$ cat config.mk
export PLATFORM = asap7
export DESIGN_NAME = alu_issue
export DESIGN_NICKNAME = d
export VERILOG_FILES = /design/src/rtl/alu_issue.sv
export SDC_FILE = /design/constraint.sdc
export NUM_CORES = 1
export LEC_CHECK = 0
export BUFFER_PORTS_ARGS = -buffer_cell BUFx2_ASAP7_75t_R
export CORE_MARGIN = 1
export CORE_UTILIZATION = 60
export CORNER = TC
export CTS_CLUSTER_SIZE = 8
export DETAILED_ROUTE_END_ITERATION = 16
export PLACE_DENSITY = 0.84
export SYNTH_ARGS = -nofsm -noshare
export SYNTH_HDL_FRONTEND = slang
export SYNTH_SLANG_ARGS = --single-unit
$ cat constraint.sdc
# times in ps, capacitances in fF
create_clock -name clk_i -period 585 [get_ports clk_i]
set_clock_uncertainty 15 [all_clocks]
set_input_delay 0 -clock clk_i [delete_from_list [all_inputs] [get_ports clk_i]]
set_output_delay 0 -clock clk_i [all_outputs]
set_load 1 [all_outputs]
$ cat src/rtl/alu_issue.sv
// Command issue stage: buffers ALU commands in a small FIFO, hands the head
// to the ALU one at a time, and holds each returned result in a one-entry
// output slot. A wait counter abandons commands the ALU never answers.
module alu_issue #(
  parameter int WIDTH   = 8,
  parameter int DEPTH   = 4,
  parameter int TIMEOUT = 16
) (
  input  logic               clk_i,
  input  logic               rst_ni,
  input  logic               s_valid_i,
  output logic               s_ready_o,
  input  logic [3:0]         s_cmd_i,
  input  logic [WIDTH-1:0]   s_a_i,
  input  logic [WIDTH-1:0]   s_b_i,
  output logic               alu_valid_o,
  output logic [3:0]         alu_cmd_o,
  output logic [WIDTH-1:0]   alu_a_o,
  output logic [WIDTH-1:0]   alu_b_o,
  input  logic               alu_ready_i,
  input  logic [WIDTH:0]     alu_x_i,
  output logic               res_valid_o,
  input  logic               res_ready_i,
  output logic [WIDTH:0]     res_x_o,
  output logic [3:0]         res_cmd_o,
  output logic [$clog2(DEPTH):0] count_o,
  output logic               err_o
);

  localparam int AW = $clog2(DEPTH);
  localparam int CW = AW + 1;
  localparam int TW = $clog2(TIMEOUT + 1);

  typedef enum logic {IDLE, BUSY} state_t;

  state_t             r_state;
  state_t             w_state_nxt;
  logic [3:0]         r_mem_cmd [DEPTH];
  logic [WIDTH-1:0]   r_mem_a   [DEPTH];
  logic [WIDTH-1:0]   r_mem_b   [DEPTH];
  logic [AW-1:0]      r_wptr;
  logic [AW-1:0]      r_rptr;
  logic [CW-1:0]      r_count;
  logic [TW-1:0]      r_wait;
  logic               r_res_valid;
  logic [WIDTH:0]     r_res_x;
  logic [3:0]         r_res_cmd;
  logic               r_err;

  logic               w_full;
  logic               w_push;
  logic               w_pop;
  logic               w_drain;
  logic               w_slot_free;
  logic               w_capture;
  logic               w_drop;
  logic               w_start;

  // Ready depends only on registered occupancy, so a full FIFO never
  // accepts even if a pop happens in the same cycle.
  assign w_full      = (r_count == CW'(DEPTH));
  assign s_ready_o   = !w_full;
  assign w_push      = s_valid_i && !w_full;
  assign w_drain     = r_res_valid && res_ready_i;
  assign w_slot_free = !r_res_valid || w_drain;
  assign w_pop       = w_capture || w_drop;

  assign alu_valid_o = (r_state == BUSY);
  assign alu_cmd_o   = r_mem_cmd[r_rptr];
  assign alu_a_o     = r_mem_a[r_rptr];
  assign alu_b_o     = r_mem_b[r_rptr];
  assign res_valid_o = r_res_valid;
  assign res_x_o     = r_res_x;
  assign res_cmd_o   = r_res_cmd;
  assign count_o     = r_count;
  assign err_o       = r_err;

  // Issue FSM next state: leave IDLE only when a command is queued and the
  // result slot can take its answer; leave BUSY on response or timeout.
  always_comb begin
    w_state_nxt = r_state;
    w_capture   = 1'b0;
    w_drop      = 1'b0;
    w_start     = 1'b0;
    case (r_state)
      IDLE: begin
        if ((r_count != '0) && w_slot_free) begin
          w_state_nxt = BUSY;
          w_start     = 1'b1;
        end
      end
      BUSY: begin
        if (alu_ready_i) begin
          w_capture   = 1'b1;
          w_state_nxt = IDLE;
        end else if (r_wait == TW'(TIMEOUT - 1)) begin
          w_drop      = 1'b1;
          w_state_nxt = IDLE;
        end
      end
      default: w_state_nxt = IDLE;
    endcase
  end

  // State register.
  always_ff @(posedge clk_i or negedge rst_ni) begin
    if (!rst_ni) begin
      r_state <= IDLE;
    end else begin
      r_state <= w_state_nxt;
    end
  end

  // FIFO storage; contents are meaningless while the pointers say empty.
  always_ff @(posedge clk_i) begin
    if (w_push) begin
      r_mem_cmd[r_wptr] <= s_cmd_i;
      r_mem_a[r_wptr]   <= s_a_i;
      r_mem_b[r_wptr]   <= s_b_i;
    end
  end

  // FIFO pointers wrap naturally at DEPTH; occupancy nets push against pop.
  always_ff @(posedge clk_i or negedge rst_ni) begin
    if (!rst_ni) begin
      r_wptr  <= '0;
      r_rptr  <= '0;
      r_count <= '0;
    end else begin
      if (w_push) r_wptr <= r_wptr + AW'(1);
      if (w_pop)  r_rptr <= r_rptr + AW'(1);
      case ({w_push, w_pop})
        2'b10:   r_count <= r_count + CW'(1);
        2'b01:   r_count <= r_count - CW'(1);
        default: r_count <= r_count;
      endcase
    end
  end

  // Wait counter: restarts on each issue, counts cycles spent in BUSY.
  always_ff @(posedge clk_i or negedge rst_ni) begin
    if (!rst_ni) begin
      r_wait <= '0;
    end else if (w_start) begin
      r_wait <= '0;
    end else if (r_state == BUSY) begin
      r_wait <= r_wait + TW'(1);
    end
  end

  // Result slot: a capture wins over a simultaneous drain.
  always_ff @(posedge clk_i or negedge rst_ni) begin
    if (!rst_ni) begin
      r_res_valid <= 1'b0;
      r_res_x     <= '0;
      r_res_cmd   <= '0;
    end else if (w_capture) begin
      r_res_valid <= 1'b1;
      r_res_x     <= alu_x_i;
      r_res_cmd   <= alu_cmd_o;
    end else if (w_drain) begin
      r_res_valid <= 1'b0;
    end
  end

  // Sticky timeout flag, cleared only by reset.
  always_ff @(posedge clk_i or negedge rst_ni) begin
    if (!rst_ni) begin
      r_err <= 1'b0;
    end else if (w_drop) begin
      r_err <= 1'b1;
    end
  end

endmodule
After elaboration in Yosys (flattened, before gate mapping). Memories as Yosys holds them, arrays and structs flattened. Cells that the tools add are included.

Memory bits (writable): 80. Memories: 3. Flip-flop bits (word level): 28. Word-level logic and storage cells: 50. Input port bits: 34. Output and inout port bits: 40.

Equality and inequality tests: 4. Add/sub/neg operators: 5. Reduce and logical (&&, ||, !) cells: 11. Bitwise gates (word level): 1. Muxes and demuxes: 17.

Memory list: r_mem_a (depth 4, width 8, rd ports 1, clocked after Yosys merged registers in 0, wr ports 1, RTL line 39) `logic [WIDTH-1:0] r_mem_a [DEPTH];`; r_mem_b (depth 4, width 8, rd ports 1, clocked after Yosys merged registers in 0, wr ports 1, RTL line 40) `logic [WIDTH-1:0] r_mem_b [DEPTH];`; r_mem_cmd (depth 4, width 4, rd ports 1, clocked after Yosys merged registers in 0, wr ports 1, RTL line 38) `logic [3:0] r_mem_cmd [DEPTH];`.

Operators with widths (count): 1-bit two-way mux (13); 5-bit two-way mux (2); 3-bit one-hot mux with 2 select lines (1); 2-bit nonzero test (3); 5-bit by 1-bit adder with 5-bit output, second input constant (1); 5-bit by 4-bit == test with 1-bit output, second input constant (1); 2-bit by 1-bit adder with 2-bit output, second input constant (2); 3-bit by 1-bit adder with 3-bit output, second input constant (1); 3-bit == test, second input constant (1); 1-bit logical AND (3); 3-bit nonzero test (1); 3-bit by 1-bit subtractor with 3-bit output, second input constant (1); 2-bit by 1-bit == test with 1-bit output, second input constant (1); 2-bit == test, second input constant (1); 1-bit logical NOT (2); 1-bit logical OR (2); 1-bit one-hot mux with 2 select lines (1); 1-bit NOT (1).

Longest topological paths before layout. Gate-level depths: netlist (run 1).

Depth in word-level cells: 7. Mapped depth: 6. Depth with buffers taken out: 5.

Worst setup path before layout (run 1). Ideal clock, no wire load.

Kind: flip-flop to flip-flop. Start point: reg r_wait[0]. End point: reg r_count[2] (netlist: count_o[2]). Library setup time: 27.9 ps. Required time: 542.1 ps. Period minus slack after synthesis: 279.0 ps. Cell stages (with the launch flop): 6. Path buffers: 0. Arrival: 236.1 ps. Path slack: 306.0 ps. Cells stage by stage: DFFASRHQNx1 > OR4x1 > OA21x2 > OR4x1 > OAI21x1 > XNOR2x1.

Cells in the longest elaborated chain, start to end: 7. Elaborated cells between the ends (all ways): 9. Classes of those cells: 3 x eq/ne; 4 x mux; 2 x reduce/logical.

Ends and longest elaborated chain: start: declaration (RTL line 44) `logic [TW-1:0] r_wait;`; start signal: assignment (RTL line 147) `r_wait <= r_wait + TW'(1);`; 5-bit by 4-bit == test with 1-bit output (*) (RTL line 96) `end else if (r_wait == TW'(TIMEOUT - 1)) begin`; 1-bit two-way mux (*) (RTL line 96); 1-bit two-way mux (*) (RTL line 93) `if (alu_ready_i) begin`; 1-bit two-way mux (*) (RTL line 85) `case (r_state)`; 1-bit logical OR (*) (RTL line 66) `assign w_pop = w_capture || w_drop;`; 2-bit by 1-bit == test with 1-bit output / 2-bit == test (equally long branches) (RTL line 132) `case ({w_push, w_pop})`; 3-bit one-hot mux with 2 select lines / 2-bit nonzero test (equally long branches); end signal: assignment (RTL line 133) `2'b10: r_count <= r_count + CW'(1);`; end signal: assignment (RTL line 134) `2'b01: r_count <= r_count - CW'(1);`; end signal: assignment (RTL line 135) `default: r_count <= r_count;`; end: declaration (RTL line 43) `logic [CW-1:0] r_count;`.

Mark *: on every way between the ends. The rest lies on a longest branch, timed or not. A chain may end at the register's enable or synchronous reset.

Final worst setup path (run 1).
Start point: reg r_rptr[1]. End point: out alu_cmd_o[2].

Cells in the longest elaborated chain, start to end: 1.

Ends and longest elaborated chain: start: declaration (RTL line 42) `logic [AW-1:0] r_rptr;`; start signal: assignment (RTL line 131) `if (w_pop) r_rptr <= r_rptr + AW'(1);`; memory 4 x 4 bit; end: declaration (RTL line 17) `output logic [3:0] alu_cmd_o,`.

No other way between the ends.

==> results.yml, run 1 <==
floorplanning:
  die_y_um: 12.90
  fp.dieArea_sq_um: 166.4
  boundaryPins: 74
  rows: 40
  core_sq_um: 117.2
  start_util_pct: 60.83
  dieWidth_um: 12.90
detailed_routing:
  wl_m3_um: 745
  via_per_inst: 6.293
  drtAntennaViolNets: 0
  wire_per_inst_um: 1.655
  drt-m2-wl_um: 496
  first_pass_iters: 4
  maxUsedRoutingLayer: "M5"
  route.m4.wl_um: 136
  vias: 5412
  first_iter_violations: 131
  drc_errors: 0
  finalWirelength_um: 1423
clock_tree:
  clockRootBuffer: "BUFx4"
  cts.repair.resized: 0
  clockBufferDepth: 2
  cts_num_sinks: 108
  cts_hold_buffers: 144
  clk_latency_ps: 68
  cts_tree: "done"
  cts_setup_buffers: 0
  clkTransAtPathRegs_ps: 31
  ctsHtreeMaxLevel: 3
  cts_buffers: 9
grt:
  overflow: 0
  grt_max_degree: 61
  grt_use_total_pct: 10.65
  grt_pass1_wl_um: 2353
  grt_pass1_vias: 5236
critical_path:
  arrival_ps: 434
  critPathMaxFanout: 21
  worst_path_max_delay_cell: "DFFASRHQNx1"
  critPathKind: "flip-flop to primary output"
  r2r_cells: 4
  required_ps: 570
  critPathCaptureType: "primary output"
  crit_chain: "INVx1, OA211x2, AO21x1, BUFx2"
  max_stage_delay_ps: 131
  startpoint_type: "flip-flop"
  r2r-start: "r_rptr[1]$_DFFE_PN0P_"
  cp-startpoint: "r_rptr[1]$_DFFE_PN0P_"
pwr:
  powerDensity_nw_per_um2: 13400
  p_leak_nw: 67.37
  clkPwrFrac_pct: 10.2
  p_int_w: 0.0007831
  power.total_w: 0.001214
  swShare_pct: 35.51
  p_sw_w: 0.0004313
  ir_drop_mv: 6.761
  p_seq_share_pct: 41.2
  pwr-share-comb_pct: 48.6
timing:
  rsz0062_at_grt: "false"
  max_freq_ghz: 2.225
  timing.final.crit_share_pct: 76.83
  tns_ps: 0
  relSlewSlack_pct: 43.86
  fin_ws_ps: 135.5
  drv_slew: 0
  tightest_slew_ps: 179.6
  setup_viol_count_final: 0
  finalHoldViolCount: 0
  period_needed_ps: 449.5
placement:
  dpl-instance-area_sq_um: 77.41
  place_inst: 691
  dp_slack_ps: 211.8
  post-dp-hpwl_um: 795.4
  routabilityCongestion: 0.5455
  portBuffers: 73
flow_run:
  cap_viol_max_count: 0
min_path:
  hold_path.startpoint: "s_b_i[1]"
  hp-class: "primary input to flip-flop"
  hold_depth: 6
cells_and_area:
  final_cell_count_no_fill: 860
  mostFrequentLayoutCells: "BUFx2 (227), AO21x1 (135), NOR2x1 (104)"
  layout-drive-gt1-share_pct: 37.05
  syn2layout_area_growth_pct: 27.07
  final_area_sq_um: 90.61
  diodes: 0
  nets: 809
  final_common_cell: "BUFx2"
synth:
  ys_warn_count: 1
  synth.distinct_cells: 27
  seq_area_frac_synth_pct: 47.60
  synth_seq_cells: 108
  syn_avg_cell_area_sq_um: 0.1313
  netlist_instances: 543
  syn_area_sq_um: 71.31
outcome:
  status: "complete, no violations"
worst max-delay path, delay by kind of cell (launching register included):
family                 cells  cell delay, ps
flip-flops                 1             131
buffers and inverters      2             122
AO/OA/AOI/OAI              2             104
logic make-up after synthesis:
kind of cell	share of synthesized area (%)
AND/OR/NAND/NOR	19.73
buffers and inverters	8.076
other	0.06134
AO/OA/AOI/OAI	22.69
XOR/XNOR	1.840
flip-flops	47.60
routing by layer:
metal,vias to the layer above,global-route usage [%]
M3,337,22.92
M6,0,0
M1,2190,-
M5,0,3.230
M4,53,2.910
M7,-,0
M2,2832,22.86
metrics by stage:
step	hold slack, ps	utilization [%]
final	6.826	77.30
after CTS	-46.50	76.74
after global routing	5.050	77.30
after detailed placement	1.492	66.03
after floorplan	-36.16	-
after global placement	0.5487	66.03
power by group through the flow:
stage / clock network [W] / registers [W] / logic [W]
5_1_grt: 0.000131 / 0.000508 / 0.000621
3_5_place_dp: 0 / 0.000510 / 0.000532
2_1_floorplan: 0 / 0.000493 / 0.000459
3_3_place_gp: 0 / 0.000507 / 0.000525
4_1_cts: 0.000124 / 0.000500 / 0.000583
6_report: 0.000124 / 0.000501 / 0.000590
Yosys cell counts:
library cell	instances	area [sq um]
OR4x2	1	0.1166
XOR2x2	1	0.1604
OR2x2	2	0.1750
DFFASRHQNx1	28	10.61
OR4x1	3	0.3062
NAND2x1	24	2.100
TIEHIx1	1	0.04374
AND3x4	4	0.8165
INVx1	65	2.843
OAI22x1	2	0.2916
NAND2x2	1	0.1458
NOR2x1	104	9.098
AO32x1	2	0.2333
AND3x1	10	0.8748
AND2x2	2	0.1750
BUFx3	3	0.2624
OAI21x1	4	0.4666
AO21x1	135	11.81
XNOR2x2	5	0.8019
XNOR2x1	2	0.3499
OA21x2	8	0.8165
BUFx4f	9	1.050
OA211x2	21	2.449
DFFHQNx1	80	23.33
AOI21x1	1	0.1166
BUFx2	22	1.604
OR3x1	3	0.2624
registers in the layout (all words and copies together) (netlist names):
| register | count |
|---|---|
| err_o | 1 |
| r_wait | 5 |
| r_mem_cmd | 16 |
| r_wptr | 2 |
| r_mem_a | 32 |
| r_mem_b | 32 |
| res_cmd_o | 4 |
| alu_valid_o | 1 |
| res_x_o | 9 |
| res_valid_o | 1 |
| count_o | 3 |
| r_rptr | 2 |
layout make-up:
type	count	area, sq um
Fill cell	514	26.61
Sequential cell	108	33.94
Clock inverter	3	0.5395
Clock buffer	13	1.516
Inverter	65	2.843
Multi-Input combinational cell	335	31.57
Tap cell	80	2.333
Timing Repair Buffer	228	16.65
Tie cell	28	1.225
final timing paths:
kind	slack, ps	end
max	136	alu_cmd_o[2]
min	7	r_mem_b[1][1]$_DFFE_PP_
max reg2reg	198	res_cmd_o[1]$_DFFE_PN0P_
min reg2reg	40	err_o$_DFFE_PN0P_
max in group asynchronous	509	res_cmd_o[3]$_DFFE_PN0P_
min in group asynchronous	13	r_wait[4]$_DFFE_PN0P_
Power figures use the tool's default switching activity.
==> run 2: changes to the inputs <==
CORE_UTILIZATION = 52   (was 60)
PLACE_DENSITY = 0.77   (was 0.84)
clock period = 379 ps   (was 585 ps; I/O delays follow)
==> run 2 against run 1 <==
Non-clock buffer count increased by 1. Largest cell class unchanged. Die area increased by 13%. Largest power group unchanged. Cell count increased by 0.81%. Critical endpoint is now alu_cmd_o[3]. Clock-buffer cell count unchanged. Utilization decreased by 10 points.
==> results.yml, run 2 (synthesis gave the netlist of run 1 again) <==
outcome:
  status: "complete, no violations"
floorplanning:
  boundaryPins: 74
  rows: 43
  start_util_pct: 52.66
  core_sq_um: 135.4
  dieWidth_um: 13.71
  die_y_um: 13.71
  fp.dieArea_sq_um: 188.0
detailed_routing:
  drtAntennaViolNets: 0
  drc_errors: 0
  wire_per_inst_um: 1.579
  finalWirelength_um: 1369
  first_pass_iters: 3
  via_per_inst: 6.234
  first_iter_violations: 88
  vias: 5405
critical_path:
  max_stage_delay_ps: 67
  worst_path_max_delay_cell: "DFFASRHQNx1"
  crit_buf_inv: 2
  crit_family: "buffers and inverters"
  startpoint_type: "flip-flop"
  arrival_ps: 306
  critPathMaxFanout: 36
  crit_chain: "BUFx3, NAND2x1, OA211x2, AO21x1, BUFx2"
  critPathKind: "flip-flop to primary output"
  required_ps: 364
  critPathCaptureType: "primary output"
clock_tree:
  cts_tree: "done"
  cts_hold_buffers: 144
  cts.repair.resized: 0
  clockBufferDepth: 2
  clkTransAtPathRegs_ps: 29
  clockRootBuffer: "BUFx4"
  cts_setup_buffers: 0
  cts_buffers: 9
  clk_latency_ps: 67
  cts_num_sinks: 108
  ctsHtreeMaxLevel: 3
pwr:
  powerDensity_nw_per_um2: 20660
  p_leak_nw: 67.68
  ir_drop_mv: 7.438
grt:
  grt_use_total_pct: 9.141
  grt_pass1_wl_um: 2313
  overflow: 0
  grt_max_degree: 47
  grt_pass1_vias: 5339
cells_and_area:
  mostFrequentLayoutCells: "BUFx2 (227), AO21x1 (135), NOR2x1 (104)"
  largestRegisters: "r_mem_a x32, r_mem_b x32, r_mem_cmd x16"
  final_util_pct: 67.05
  diodes: 0
  final_common_cell: "BUFx2"
  layout-drive-gt1-share_pct: 37.13
  syn2layout_area_growth_pct: 27.34
  final_area_sq_um: 90.80
  nets: 810
timing:
  tightest_slew_ps: 131.5
  setup_viol_count_final: 0
  relSlewSlack_pct: 58.91
  rsz0062_at_grt: "false"
  drv_slew: 0
  max_freq_ghz: 3.111
  timing.final.crit_share_pct: 84.81
  period_needed_ps: 321.4
  timing.hold.ws_ps: 0.8794
  tns_ps: 0
  finalHoldViolCount: 0
placement:
  post-dp-hpwl_um: 808.9
  dpl-instance-area_sq_um: 77.81
  routabilityCongestion: 0.5409
  portBuffers: 73
flow_run:
  cap_viol_max_count: 0
min_path:
  hp-class: "primary input to flip-flop"
[run 2: cell count changes in the layout (fill, tap and decap cells not counted), sizes merged]
cell     before  now
BUF         241  242
CKINVDC       1    0
INV          67   68
[run 2: worst min-delay path, cell delays in order]
cell and delay, ps:
BUFx2 13, BUFx2 30, BUFx2 31, OR4x2 19, NAND2x1 7
[run 2: where the power goes]
part           internal (W)  leakage, nW  switching [W]  total, W
sequential         0.000627         23.3       0.000134  0.000762
clock             0.0000882         2.44       0.000106  0.000194
combinational      0.000507         42.0       0.000414  0.000921
[run 2: worst paths after layout]
kind	start	end	slack (ps)	depth (start not counted)
hold / removal	alu_ready_i	err_o$_DFFE_PN0P_	0.9	5
min in group asynchronous	rst_ni	err_o$_DFFE_PN0P_	13	6
setup reg to reg	count_o[1]$_DFFE_PN0P_	r_mem_a[0][1]$_DFFE_PP_	63	6
hold reg to reg	err_o$_DFFE_PN0P_	err_o$_DFFE_PN0P_	40	1
max in group asynchronous	rst_ni	res_cmd_o[0]$_DFFE_PN0P_	304	6
setup / recovery	r_rptr[0]$_DFFE_PN0P_	alu_cmd_o[3]	58	5
[run 2: stage by stage]
step	cells	power, W	setup slack [ps]
6_report	867	0.001876	57.58
5_1_grt	867	0.001952	42.08
4_1_cts	859	0.001872	54.83
3_5_place_dp	699	0.001613	88.29
3_3_place_gp	699	0.001598	91.70
2_1_floorplan	570	0.001469	99.98
[run 2: final cells by class]
cell class                      instances  area (sq um)
Sequential cell                       108         33.94
Clock buffer                           13         1.706
Tap cell                               86         2.508
Inverter                               65         2.843
Tie cell                               28         1.225
Multi-Input combinational cell        335         31.57
Fill cell                             654         44.61
Timing Repair Buffer                  229         16.81
Clock inverter                          3        0.2041
[run 2: routing by layer]
layer | vias up | wire length [um] | track usage, %
M6 | 0 | 0 | 0
M1 | 2191 | - | -
M3 | 277 | 704 | 19.87
M5 | 0 | 42 | 3.107
M2 | 2892 | 506 | 19.07
M4 | 45 | 115 | 2.289
M7 | - | 0 | 0
==> run 3: changes to the inputs <==
CORE_UTILIZATION = 58   (was 52)
PLACE_DENSITY = 0.82   (was 0.77)
clock period = 335 ps   (was 379 ps; I/O delays follow)
==> run 3 against run 2 <==
Total power grew 13%. Sequential share of layout area is essentially flat. Critical path depth up 1. Utilization grew 9.3 points. Register-to-register slack got worse by 51 ps. Clock power increased by 12%. Sequential power is 12% higher. Final area barely moved. Via count decreased by 0.30%. First-iteration DRC count rose by 16%. Non-clock buffer count increased by 2. Critical path type is now flip-flop to flip-flop. Critical endpoint is now r_mem_b[2][0]$_DFFE_PP_.
==> results.yml, run 3 (synthesis gave the netlist of run 1 again) <==
timing:
  setup_viol_count_final: 0
  relSlewSlack_pct: 62.28
  finalHoldViolCount: 0
  max_freq_ghz: 3.097
  drv_slew: 0
  tns_ps: 0
  period_needed_ps: 322.9
  timing.final.crit_share_pct: 96.38
  tightest_slew_ps: 120.7
  rsz0062_at_grt: "false"
critical_path:
  worst_path_max_delay_cell: "DFFASRHQNx1"
  startpoint_type: "flip-flop"
  r2r-start: "count_o[1]$_DFFE_PN0P_"
  crit_chain: "NAND2x2, OA21x2, AND3x4, NOR2x1, AO21x1, BUFx2"
  critPathKind: "flip-flop to flip-flop"
  cp-startpoint: "count_o[1]$_DFFE_PN0P_"
  crit_buf_inv: 1
  r2r_cells: 6
  max_stage_delay_ps: 84
  cp-endpoint: "r_mem_b[2][0]$_DFFE_PP_"
  required_ps: 386
  arrival_ps: 374
  path_depth: 6
  crit_family: "simple AND/OR/NAND/NOR gates"
  rr_endpoint: "r_mem_b[2][0]$_DFFE_PP_"
  critPathMaxFanout: 40
  r2r_slack_ps: 12
  critPathCaptureType: "flip-flop"
detailed_routing:
  finalWirelength_um: 1385
  route.m4.wl_um: 119
  vias: 5389
  drt-m2-wl_um: 509
  wire_per_inst_um: 1.605
  drc_errors: 0
  drtAntennaViolNets: 0
  wl_m3_um: 715
  via_per_inst: 6.244
  maxUsedRoutingLayer: "M5"
  first_pass_iters: 3
  first_iter_violations: 102
cells_and_area:
  final_area_sq_um: 90.82
  syn2layout_area_growth_pct: 27.36
  nets: 812
  mostFrequentLayoutCells: "BUFx2 (227), AO21x1 (135), NOR2x1 (104)"
  diodes: 0
  largestRegisters: "r_mem_a x32, r_mem_b x32, r_mem_cmd x16"
  layout-drive-gt1-share_pct: 37.42
  num-fill-cells: 536
  final_common_cell: "BUFx2"
grt:
  grt_max_degree: 45
  overflow: 0
  grt_pass1_vias: 5180
  grt_use_total_pct: 10.04
  grt_pass1_wl_um: 2273
clock_tree:
  cts_setup_buffers: 0
  clockBufferDepth: 2
  ctsHtreeMaxLevel: 3
  cts_num_sinks: 108
  clockRootBuffer: "BUFx4"
  cts_tree: "done"
  clkTransAtPathRegs_ps: 27
  clk_latency_ps: 66
  cts_buffers: 9
outcome:
  status: "complete, no violations"
pwr:
  ir_drop_mv: 10.74
  power.total_w: 0.002129
  powerDensity_nw_per_um2: 23450
  p_leak_nw: 67.89
placement:
  portBuffers: 73
  dpl-instance-area_sq_um: 77.81
  routabilityCongestion: 0.5326
  post-dp-hpwl_um: 799.4
min_path:
  hp-class: "primary input to flip-flop"
floorplanning:
  rows: 40
  core_sq_um: 119.0
  boundaryPins: 74
  start_util_pct: 59.94
  dieWidth_um: 13.09
  die_y_um: 13.09
  fp.dieArea_sq_um: 171.3
flow_run:
  cap_viol_max_count: 0
[run 3: cell types whose count changed in the layout (fill, tap and decap cells not counted), sizes merged]
| cell | before | now |
|---|---|---|
| BUF | 242 | 245 |
| INV | 68 | 67 |
[run 3: layer usage]
| layer | vias up | track usage (%) |
|---|---|---|
| M1 | 2197 | - |
| M2 | 2856 | 22.35 |
| M3 | 288 | 21.28 |
| M4 | 48 | 2.582 |
| M5 | 0 | 2.789 |
| M6 | 0 | 0 |
| M7 | - | 0 |
[run 3: timing repair]
action                     CTS  global route
setup endpoints to repair    0             2
gates resized for setup      0             1
hold buffers               144             8
hold endpoints to repair   134            16
[run 3: worst min-delay path by stage]
stage / from / endpoint / slack [ps] / cells after the start
floorplan: rst_ni / alu_valid_o$_DFF_PN0_ / -36 / 0
global placement: res_ready_i / res_valid_o$_DFFE_PN0P_ / 2 / 2
detailed placement: res_ready_i / res_valid_o$_DFFE_PN0P_ / 2 / 2
CTS: s_valid_i / count_o[0]$_DFFE_PN0P_ / -44 / 3
global route: s_a_i[7] / r_mem_a[3][7]$_DFFE_PP_ / 5 / 6
finish: alu_ready_i / err_o$_DFFE_PN0P_ / 8 / 5
[run 3: worst register-to-register path: cells and delay by family, from the launching register on]
kind                   cells  stage delay, ps
and+or+nand+nor            3             139
buffers and inverters      1              19
AOI/OAI and AO/OA          2              66
DFF                        1              84
[run 3: through the flow]
stage               hold slack (ps)  instances  setup slack (ps)  utilization [%]
detailed placement            2.373        695             45.95            65.40
finish                        7.895        863             12.14            76.34
global placement              2.045        695             51.76            65.40
CTS                          -44.25        855             8.182            75.83
global route                  5.184        863             2.963            76.34
floorplan                    -36.16        570             55.98                -
[run 3: final cells by class]
class | count | area [sq um] | area share, %
tie | 28 | 1.225 | 1.349
inverter | 65 | 2.858 | 3.147
clock buffer | 14 | 1.735 | 1.910
sequential | 108 | 33.94 | 37.37
timing repair buffer | 231 | 16.99 | 18.70
multi-input combinational | 335 | 31.57 | 34.76
clock inverter | 2 | 0.1750 | 0.1926
tap | 80 | 2.333 | 2.569
[run 3: power by group]
| part | internal, W | total (W) | leakage, nW | switching [W] |
|---|---|---|---|---|
| Clock | 0.0000981 | 0.000218 | 2.40 | 0.000120 |
| Combinational | 0.000577 | 0.00105 | 42.2 | 0.000478 |
| Sequential | 0.000710 | 0.000856 | 23.3 | 0.000146 |
| Total | 0.00138 | 0.00213 | 67.9 | 0.000744 |
